### config.mk
export PLATFORM = ihp-sg13g2
export DESIGN_NAME = qif_spike_analyzer
export DESIGN_NICKNAME = d
export VERILOG_FILES = /design/src/rtl/qif_spike_analyzer.sv
export SDC_FILE = /design/constraint.sdc
export NUM_CORES = 1
export LEC_CHECK = 0
export ABC_AREA = 1
export BUFFER_PORTS_ARGS = -buffer_cell sg13g2_buf_1
export CAP_MARGIN = 20
export CORE_ASPECT_RATIO = 0.9
export CORE_MARGIN = 24
export CORE_UTILIZATION = 47
export CTS_BUF_LIST = sg13g2_buf_8 sg13g2_buf_16
export DETAILED_ROUTE_END_ITERATION = 6
export PLACE_DENSITY_LB_ADDON = 0.25
export SYNTH_ARGS = -nofsm -noshare
export SYNTH_HDL_FRONTEND = slang
export SYNTH_SLANG_ARGS = --single-unit
### constraint.sdc
create_clock -name clk -period 1.4 [get_ports clk]
set_clock_uncertainty 0.2 [all_clocks]
set_input_delay 0 -clock clk [delete_from_list [all_inputs] [get_ports clk]]
set_output_delay 0 -clock clk [all_outputs]
set_load 0.02 [all_outputs]
### src/rtl/qif_spike_analyzer.sv
// Spike analyzer for the QIF neuron: counts rising edges of spike_in over a programmable
// window and reports the last inter-spike interval. Define QIF_ANALYZER_MINISI_EN to also track the minimum ISI.
module qif_spike_analyzer #(
    parameter int WIN_W = 16,
    parameter int CNT_W = 8,
    parameter int ISI_W = 12
) (
    input  logic             clk,
    input  logic             rst_n,
    input  logic             ena,
    input  logic             spike_in,
    input  logic [WIN_W-1:0] win_len,
    input  logic             start,
    input  logic             stop,
    input  logic             cont,
    output logic             out_valid,
    input  logic             out_ready,
    output logic [CNT_W-1:0] out_count,
    output logic [ISI_W-1:0] out_isi,
    output logic [ISI_W-1:0] out_min_isi,
    output logic             overflow,
    output logic             busy
);

    typedef enum logic [1:0] {S_IDLE, S_MEASURE, S_REPORT} state_t;

    state_t           r_state;
    state_t           w_state_nxt;
    logic             r_spike_prev;
    logic [WIN_W-1:0] r_win_len;
    logic [WIN_W-1:0] r_win_rem;
    logic             r_cont;
    logic [CNT_W-1:0] r_count;
    logic             r_ovf;
    logic [ISI_W-1:0] r_timer;
    logic [ISI_W-1:0] r_last_isi;
    logic             r_first_seen;

    logic             w_event;
    logic             w_measure;
    logic             w_start_acc;
    logic             w_clear;
    logic             w_win_last;
    logic [WIN_W-1:0] w_len_eff;
    logic [CNT_W-1:0] w_count_inc;

    function automatic logic [CNT_W-1:0] f_sat_inc_cnt(input logic [CNT_W-1:0] v);
        return (v == '1) ? v : v + CNT_W'(1);
    endfunction

    function automatic logic [ISI_W-1:0] f_sat_inc_isi(input logic [ISI_W-1:0] v);
        return (v == '1) ? v : v + ISI_W'(1);
    endfunction

    // Edge detection runs regardless of ena so re-enabling never creates a false edge.
    assign w_event     = spike_in & ~r_spike_prev & ena;
    assign w_measure   = ena & (r_state == S_MEASURE);
    assign w_start_acc = ena & (r_state == S_IDLE) & start;
    assign w_clear     = w_start_acc | (ena & (r_state == S_REPORT) & out_ready & r_cont);
    assign w_win_last  = (r_win_rem == WIN_W'(1));
    assign w_len_eff   = (win_len == '0) ? WIN_W'(1) : win_len;
    assign w_count_inc = f_sat_inc_cnt(r_count);

    always_ff @(posedge clk or negedge rst_n) begin
        if (!rst_n) begin
            r_state      <= S_IDLE;
            r_spike_prev <= 1'b0;
        end else begin
            r_state      <= w_state_nxt;
            r_spike_prev <= spike_in;
        end
    end

    always_comb begin
        w_state_nxt = r_state;
        if (ena) begin
            case (r_state)
                S_IDLE:    if (start) w_state_nxt = S_MEASURE;
                S_MEASURE: begin
                    if (stop)            w_state_nxt = S_IDLE;
                    else if (w_win_last) w_state_nxt = S_REPORT;
                end
                S_REPORT:  if (out_ready) w_state_nxt = r_cont ? S_MEASURE : S_IDLE;
                default:   w_state_nxt = S_IDLE;
            endcase
        end
    end

    always_comb begin
        out_valid = 1'b0;
        busy      = 1'b0;
        if (r_state == S_REPORT) out_valid = 1'b1;
        if (r_state != S_IDLE)   busy      = 1'b1;
    end

    always_ff @(posedge clk or negedge rst_n) begin
        if (!rst_n) begin
            r_win_len    <= '0;
            r_win_rem    <= '0;
            r_cont       <= 1'b0;
            r_count      <= '0;
            r_ovf        <= 1'b0;
            r_timer      <= '0;
            r_last_isi   <= '0;
            r_first_seen <= 1'b0;
        end else if (w_clear) begin
            if (w_start_acc) begin
                r_win_len <= w_len_eff;
                r_win_rem <= w_len_eff;
                r_cont    <= cont;
            end else begin
                r_win_rem <= r_win_len;
            end
            r_count      <= '0;
            r_ovf        <= 1'b0;
            r_timer      <= '0;
            r_last_isi   <= '0;
            r_first_seen <= 1'b0;
        end else if (w_measure) begin
            if (!w_win_last) r_win_rem <= r_win_rem - WIN_W'(1);
            // Timer restarts at 1 on each event so the next event captures the edge distance.
            r_timer <= w_event ? ISI_W'(1) : f_sat_inc_isi(r_timer);
            if (w_event) begin
                r_count      <= w_count_inc;
                r_ovf        <= r_ovf | (w_count_inc == '1);
                r_first_seen <= 1'b1;
                if (r_first_seen) r_last_isi <= r_timer;
            end
        end
    end

`ifdef QIF_ANALYZER_MINISI_EN
    logic [ISI_W-1:0] r_min_isi;

    always_ff @(posedge clk or negedge rst_n) begin
        if (!rst_n) begin
            r_min_isi <= '0;
        end else if (w_clear) begin
            r_min_isi <= '1;
        end else if (w_measure && w_event && r_first_seen && (r_timer < r_min_isi)) begin
            r_min_isi <= r_timer;
        end
    end

    assign out_min_isi = (r_count > CNT_W'(1)) ? r_min_isi : '0;
`else
    assign out_min_isi = '0;
`endif

    assign out_count = r_count;
    assign out_isi   = r_last_isi;
    assign overflow  = r_ovf;

endmodule

==> run_results.csv, run 1 <==
group,metric,value,unit
setup_path,path_class,"reg -> reg",
placement,post-dp-hpwl,10300,microns
cells_and_area,n_fill_cell,575,
placement,place.gp.congestion,0.492,
setup_path,crit_fanout,8,
grt,grt_max_degree,17,
setup_path,arrival,1460,ps
cells_and_area,ff_latch_area,3440,sq um
cells_and_area,layout_common_cells,"buf_1 (129), dfrbpq_1 (63), inv_1 (53)",
detailed_routing,drc,0,
grt,grt_pass1_vias,3507,
timing,worst_slew_margin_rel,0.899,
timing,fmax,673,MHz
timing,drv_fanout,1,
detailed_routing,drtIter0Drc,168,
detailed_routing,firstDrtPassIters,4,
cells_and_area,drive_gt1_frac,0.205,
timing,layout_worst_path_cycle_share,1.06,
cells_and_area,finalNonFillerCells,634,
detailed_routing,drtAntennaViolNets,0,
timing,setup_viol,30,
timing,fin_crit,1480,ps
clock_network,clkLatencyLatePin,290,ps
detailed_routing,wirelength,14400,microns
detailed_routing,wl_metal2,7510,microns
clock_network,ctsHtreeMaxLevel,4,
detailed_routing,wl_per_cell,22.7,microns
cells_and_area,diodes,0,
yosys,synthesis.area,6500,sq um
setup_path,cp-end-kind,"register",
yosys,syn_area_per_cell,15.3,sq um
timing,hold_violations,0,
grt,grt_pass1_wl,21800,microns
run,maxCapViolations,0,
cells_and_area,num-nets-final,645,
placement,io_buffers,46,
outcome,violations,"max-fanout violations, negative setup slack",
placement,dp.cells,554,
yosys,yosys.cell_types.count,30,
outcome,status,"complete, but fails checks",
timing,timing.final.max_slew_violations,0,
grt,grt_usage,0.0691,
die,tap_cells,0,
clock_network,cts_made_buffers,17,
setup_path,timing.critical_path.required,1370,ps
detailed_routing,num_vias,3500,
grt,antenna_found_initial,0,
die,initial_utilization,0.496,
setup_path,cp-start-kind,"register",
cells_and_area,mostFrequentLayoutCell,"buf_1",
timing,setup_ws,-84.8,ps
power_and_ir_drop,irDropWorstVdd,0.0362,V
die,die_h,160,microns
die,num_io_pins,59,
die,die_w,172,microns
clock_network,cts_root_buf,"buf_8",
power_and_ir_drop,leakage,312,nW
detailed_routing,wl_metal3,6390,microns
detailed_routing,dr_wl_metal4,517,microns
clock_network,cts.sinks,70,
clock_network,path_clk_slew,30,ps
grt,grt-ovfl-total,0,
power_and_ir_drop,p_per_area,965,nW/um^2
cells_and_area,area_growth,44.5,%
yosys,ys_warn_count,1,
hold_path,holdCritPathClass,"in -> reg",
cells_and_area,multi_input_area,2810,sq um
clock_network,cts_tree,"built",
die,core.rowCount,28,
yosys,seq_area_frac_synth,0.527,
timing,worstMarginPinSlew,253,ps
die,dieArea,27500,sq um
timing,fin_hold_ws,9.74,ps
yosys,netlist_instances,424,
detailed_routing,vias_per_cell,5.52,
clock_network,cts_max_path_buffers,2,
die,core_area,13100,sq um
yosys,ys_ff_latch,70,
timing,rsz0062_at_grt,"true",
area by class of cell:
cell class                      count  share of cell area
Multi-Input combinational cell    279               0.299
Tie cell                           12             0.00927
Clock buffer                       17              0.0797
Inverter                           50              0.0328
Timing Repair Buffer              191               0.204
Sequential cell                    70               0.366
Clock inverter                     15             0.00869
cell families after synthesis:
family,count (synthesis),synth area share
AOI/OAI and AO/OA,63,0.0904
xor gates and xnor gates,5,0.0112
DFF,70,0.527
muxes,16,0.0446
and+or+nand+nor,195,0.252
other,1,0.00112
buffers and inverters,74,0.0734
worst max-delay path, stage by stage (launching register included):
cell and delay (ps):
dfrbpq_2 190, inv_2 40, nor2_2 30, nand2_2 30, nor3_2 40, nor2_2 100, inv_2 50, nor2_2 80
inv_2 70, o21ai_1 120, buf_2 130, nand2_2 90, buf_8 110, nand2_1 40, nand2_1 50
metrics by stage:
stage               cell area [sq um]  power [mW]  setup TNS, ps  utilization  setup slack [ps]
floorplan                        6680        5.31          -1210            -             -65.3
global placement                 7520        6.02          -35.1        0.574             -24.8
detailed placement               7540        6.08           -621        0.575             -65.5
CTS                              8970        8.73          -71.2        0.684             -18.6
global route                     9400        9.51          -5380        0.717              -201
finish                           9400        9.07          -1290        0.717             -84.8
repair_timing:
action                     in CTS  in global routing
setup endpoints to repair      41                 49
cloned                          0                  0
hold buffers                   26                  0
gates resized for setup        25                 68
setup buffers                   9                 15
pin swaps                       9                 22
hold endpoints to repair       49                  0
power breakdown:
group / switching (mW) / internal (mW) / total (mW)
logic: 1.42 / 1.17 / 2.60
clock network: 0.720 / 1.74 / 2.46
registers: 0.233 / 3.77 / 4.01
final timing paths:
kind / cells after the start / to / slack (ps) / start
setup / recovery: 14 / r_timer[7] / -80 / r_state[1]
hold / removal: 7 / out_count[7] / 10 / ena
setup reg to reg: 14 / r_timer[7] / -80 / r_state[1]
hold reg to reg: 2 / out_isi[11] / 80 / r_timer[11]
max in group asynchronous: 5 / out_isi[2] / 270 / rst_n
min in group asynchronous: 2 / r_win_len[4] / 70 / rst_n
cells in the mapped netlist (all sizes together):
master / number / area (sq um)
nand3b: 3 / 38.1
tielo: 1 / 7.26
xor2: 2 / 29.0
dfrbpq: 70 / 3430
a21oi: 21 / 196
or2: 1 / 9.07
nand3: 38 / 345
o21ai: 37 / 336
nor2b: 2 / 18.1
mux2: 16 / 290
nand2b: 11 / 105
nor4: 5 / 54.4
and2: 2 / 18.1
nor2: 40 / 301
nand4: 4 / 43.5
a22oi: 4 / 43.4
inv: 50 / 276
buf: 24 / 201
xnor2: 3 / 43.5
a21o: 1 / 12.7
nor3: 20 / 196
nand2: 69 / 512
routing by layer:
layer   track usage  share of wire
Metal4      0.00128          0.036
Metal5            0              0
Metal2        0.161           0.52
Metal3        0.118           0.44
state kept, by name (all words and copies together) (netlist names):
signal and flops:
r_cont 1, out_count 8, r_spike_prev 1, r_win_rem 16, out_isi 12, r_state 2
r_timer 12, r_first_seen 1, r_win_len 16, overflow 1
No activity file was read; power rests on OpenSTA's default activity.
==> run 2, diff against run 1 <==
- CTS_BUF_LIST: sg13g2_buf_8 sg13g2_buf_16 -> sg13g2_buf_8
==> run 2 against run 1 <==
Against the previous run: the run still ends with max-fanout violations, negative setup slack unresolved; register-to-register slack about the same; clock power fell by 39%; via count up 0.66%; first-iteration DRC count grew 5.4%; count of clock-buffer cells in the layout unchanged; worst setup slack got worse by 9.6 ps; critical endpoint is now r_win_rem[6].
==> run_results.csv, run 2 (same netlist as run 1, synthesis figures left out) <==
group,metric,value,unit
outcome,status,"complete, but fails checks",
outcome,violations,"max-fanout violations, negative setup slack",
detailed_routing,wirelength,14200,microns
setup_path,crit_fanout,7,
setup_path,timing.critical_path.required,1300,ps
detailed_routing,firstDrtPassIters,4,
setup_path,arrival,1390,ps
placement,post-dp-hpwl,10300,microns
setup_path,path_class,"reg -> reg",
detailed_routing,drc,0,
timing,layout_worst_path_cycle_share,1.07,
clock_network,cts_max_path_buffers,2,
setup_path,cp-start-kind,"register",
detailed_routing,wl_per_cell,22.1,microns
die,core.rowCount,28,
timing,hold_violations,0,
cells_and_area,diodes,0,
timing,rsz0062_at_grt,"true",
clock_network,path_clk_slew,30,ps
timing,timing.final.max_slew_violations,0,
placement,io_buffers,46,
die,dieArea,27500,sq um
setup_path,cp-end-kind,"register",
clock_network,cts.sinks,70,
timing,fin_hold_ws,9.78,ps
grt,grt_usage,0.0680,
die,core_area,13100,sq um
grt,grt_max_degree,17,
cells_and_area,num-nets-final,653,
detailed_routing,num_vias,3523,
timing,fin_crit,1490,ps
clock_network,cts_made_buffers,17,
clock_network,cts_tree,"built",
timing,drv_fanout,1,
detailed_routing,vias_per_cell,5.49,
clock_network,clkLatencyLatePin,220,ps
cells_and_area,multi_input_area,2830,sq um
grt,grt_pass1_vias,3501,
clock_network,ctsHtreeMaxLevel,4,
timing,tns,-887,ps
cells_and_area,fin_util,0.700,
power_and_ir_drop,p_per_area,889,nW/um^2
detailed_routing,drtIter0Drc,177,
cells_and_area,reg.largest.list,"r_win_len x16, r_win_rem x16",
power_and_ir_drop,irDropWorstVdd,0.0164,V
die,die_w,172,microns
cells_and_area,layout_common_cells,"buf_1 (138), dfrbpq_1 (62), inv_1 (51)",
die,tap_cells,0,
run,maxCapViolations,0,
cells_and_area,mostFrequentLayoutCell,"buf_1",
grt,grt-ovfl-total,0,
timing,worstMarginPinSlew,279,ps
grt,grt_pass1_wl,21600,microns
die,initial_utilization,0.496,
cells_and_area,area_growth,41.1,%
cells_and_area,ff_latch_area,3440,sq um
timing,setup_ws,-94.4,ps
timing,worst_slew_margin_rel,0.889,
timing,setup_viol,32,
placement,place.gp.congestion,0.492,
power_and_ir_drop,leakage,316,nW
clock_network,cts_root_buf,"buf_8",
cells_and_area,n_fill_cell,609,
grt,antenna_found_initial,0,
timing,fmax,669,MHz
placement,dp_worst_setup_slack,-65.5,ps
die,num_io_pins,59,
cells_and_area,drive_gt1_frac,0.221,
hold_path,holdCritPathClass,"in -> reg",
die,die_h,160,microns
detailed_routing,drtAntennaViolNets,0,
run 2: worst max-delay path, cell delays in order (launching register included):
cell      delay (ps)
dfrbpq_2         200
inv_2             40
nor2_2            60
nand2_2           50
nor3_2           110
nor2_2            80
buf_2             90
buf_8             80
buf_1             80
nand2_2           70
buf_2            100
inv_4             50
a22oi_1           90
nand2b_1          80
run 2: report_power, final:
group / switching, mW / total, mW / internal [mW]
clock network: 0.579 / 1.49 / 0.915
registers: 0.243 / 4.02 / 3.78
logic: 1.42 / 2.65 / 1.22
total: 2.24 / 8.16 / 5.92
run 2: timing repair:
action,4_1_cts,5_1_grt
hold buffers,23,0
setup endpoints to repair,40,49
pin swaps,10,20
hold endpoints to repair,43,0
gates resized for setup,29,80
setup buffers,15,22
run 2: per-layer routing:
layer / up-vias / wire, microns / track usage
Metal2: 1600 / 7410 / 0.159
Metal4: 0 / 279 / 0
Metal1: 1861 / - / -
Metal3: 62 / 6500 / 0.116
Metal5: - / 0 / 0
run 2: final timing paths:
check	startpoint	endpoint	slack [ps]	cells past startpoint
worst max-delay path	r_state[1]	r_win_rem[6]	-90	13
worst min-delay path	ena	r_state[0]	10	6
worst max register to register	r_state[1]	r_win_rem[6]	-90	13
worst min register to register	overflow	overflow	90	2
max in group asynchronous	rst_n	out_isi[2]	230	5
min in group asynchronous	rst_n	r_win_len[4]	140	2
run 2: cell type report:
type / count / area share
clock inverters: 15 / 0.00890
multi-input cells: 279 / 0.308
flip-flops and latches: 70 / 0.375
repair buffers: 199 / 0.219
clock buffers: 17 / 0.0437
inverters: 50 / 0.0348
tie cells: 12 / 0.00949
run 2: stage by stage:
step | area, sq um | total power, mW | instances
6_report | 9180 | 8.16 | 642
5_1_grt | 9180 | 8.61 | 642
4_1_cts | 8630 | 7.77 | 624
3_5_place_dp | 7540 | 6.08 | 554
3_3_place_gp | 7520 | 6.02 | 552
2_1_floorplan | 6680 | 5.31 | 435
==> run 3, diff against run 2 <==
- HOLD_SLACK_MARGIN: unset -> 0.05
==> run 3 against run 2 <==
Against the previous run: the run still ends with max-fanout violations, negative setup slack unresolved; routed wire length is 2.8% higher; combinational power up 2%; hold slack gained 80 ps; non-clock buffer count rose by 4.
==> run_results.csv, run 3 (same netlist as run 1, synthesis figures left out) <==
group,metric,value,unit
outcome,status,"complete, but fails checks",
outcome,violations,"max-fanout violations, negative setup slack",
power_and_ir_drop,leakage,315,nW
placement,place.gp.congestion,0.492,
setup_path,r2r_setup_slack,-90,ps
detailed_routing,drc,0,
detailed_routing,drtAntennaViolNets,0,
die,tap_cells,0,
clock_network,cts_root_buf,"buf_8",
hold_path,min_to,"out_count[5]",
die,dieArea,27500,sq um
setup_path,worstReg2RegEnd,"r_win_rem[14]",
timing,fin_hold_ws,89.7,ps
cells_and_area,fin_area,9220,sq um
cells_and_area,area_growth,41.7,%
clock_network,path_clk_slew,30,ps
die,core.rowCount,28,
setup_path,arrival,1390,ps
detailed_routing,firstDrtPassIters,4,
detailed_routing,num_vias,3601,
timing,setup_ws,-93.9,ps
die,die_w,172,microns
timing,rsz0062_at_grt,"true",
timing,fin_crit,1490,ps
hold_path,holdCritPathClass,"in -> reg",
timing,hold_violations,0,
die,core_area,13100,sq um
die,initial_utilization,0.496,
grt,grt_pass1_wl,21600,microns
setup_path,timing.critical_path.required,1300,ps
detailed_routing,vias_per_cell,5.57,
die,die_h,160,microns
placement,post-dp-hpwl,10300,microns
timing,fmax,669,MHz
setup_path,path_class,"reg -> reg",
timing,timing.final.max_slew_violations,0,
grt,grt-ovfl-total,0,
power_and_ir_drop,p_per_area,891,nW/um^2
cells_and_area,num-nets-final,657,
setup_path,cp-end-kind,"register",
timing,setup_viol,35,
setup_path,crit_fanout,4,
run,maxCapViolations,0,
cells_and_area,reg.largest.list,"r_win_len x16, r_win_rem x16",
clock_network,cts_tree,"built",
timing,worstMarginPinSlew,295,ps
placement,place_area,7540,sq um
detailed_routing,drtIter0Drc,231,
cells_and_area,ff_latch_area,3440,sq um
cells_and_area,fin_util,0.703,
timing,layout_worst_path_cycle_share,1.07,
clock_network,clkLatencyLatePin,220,ps
setup_path,r2r-start,"r_win_rem[7]",
detailed_routing,wirelength,14600,microns
hold_path,hold_path_depth,6,
die,num_io_pins,59,
timing,drv_fanout,1,
grt,antenna_found_initial,0,
clock_network,ctsHtreeMaxLevel,4,
clock_network,cts.sinks,70,
cells_and_area,mostFrequentLayoutCell,"buf_1",
grt,grt_pass1_vias,3507,
timing,tns,-1150,ps
placement,io_buffers,46,
cells_and_area,layout_common_cells,"buf_1 (140), dfrbpq_1 (63), inv_1 (50)",
setup_path,cp-start-kind,"register",
grt,grt_usage,0.0680,
detailed_routing,wl_per_cell,22.6,microns
setup_path,reg2reg_depth,11,
cells_and_area,diodes,0,
cells_and_area,drive_gt1_frac,0.211,
clock_network,cts_made_buffers,17,
timing,worst_slew_margin_rel,0.882,
cells_and_area,n_fill_cell,599,
hold_path,hp-start,"ena",
cells_and_area,multi_input_area,2810,sq um
grt,grt_max_degree,17,
clock_network,cts_max_path_buffers,2,
power_and_ir_drop,irDropWorstVdd,0.0121,V
## run 3: per-layer routing
metal	share of wire	vias to the layer above	track usage	wire [microns]
Metal3	0.45	103	0.116	6590
Metal5	0.0013	-	0	19
Metal2	0.51	1627	0.159	7440
Metal1	-	1868	-	-
Metal4	0.037	3	0	543
## run 3: worst max-delay path by stage
stage / from / end / slack [ps] / cells past startpoint
after floorplan: r_state[0] / r_timer[10] / -70 / 13
after global placement: r_win_rem[8] / r_win_rem[14] / -20 / 10
after detailed placement: r_win_rem[6] / r_win_rem[14] / -70 / 10
after CTS: r_win_rem[7] / r_win_rem[3] / -30 / 9
after global routing: r_win_rem[8] / r_win_rem[14] / -170 / 11
final: r_win_rem[7] / r_win_rem[14] / -90 / 11
## run 3: timing repair
item                       CTS  global route
setup endpoints to repair   40            50
pin swaps                   10            20
resized for setup           29            73
hold buffers                24             3
hold endpoints to repair    44             3
setup buffers               15            21
## run 3: power breakdown
group	switching, mW	internal (mW)	total [mW]
clock	0.580	0.914	1.49
combinational	1.45	1.25	2.70
sequential	0.240	3.77	4.01
total	2.27	5.94	8.21
## run 3: worst max-delay path: stages (launching register included)
cell,delay (ps)
dfrbpq_1,170
inv_2,30
nand4_1,180
nor2_2,100
nand4_1,190
nand2_2,110
buf_8,100
inv_8,30
buf_16,70
nand2_2,30
nand3_1,100
nand2_1,60
## run 3: final cells by class
| cell class | instances | share of cell area |
|---|---|---|
| sequential | 70 | 0.373 |
| multi-input combinational | 279 | 0.305 |
| timing repair buffer | 203 | 0.225 |
| clock buffer | 17 | 0.0435 |
| inverter | 50 | 0.0344 |
| tie | 12 | 0.00945 |
| clock inverter | 15 | 0.00886 |
## run 3: stage by stage
step	setup WS [ps]	total power [mW]	std cells
global route	-170	8.65	646
finish	-93.9	8.21	646
floorplan	-65.3	5.31	435
global placement	-24.8	6.02	552
CTS	-29.2	7.78	625
detailed placement	-65.5	6.08	554
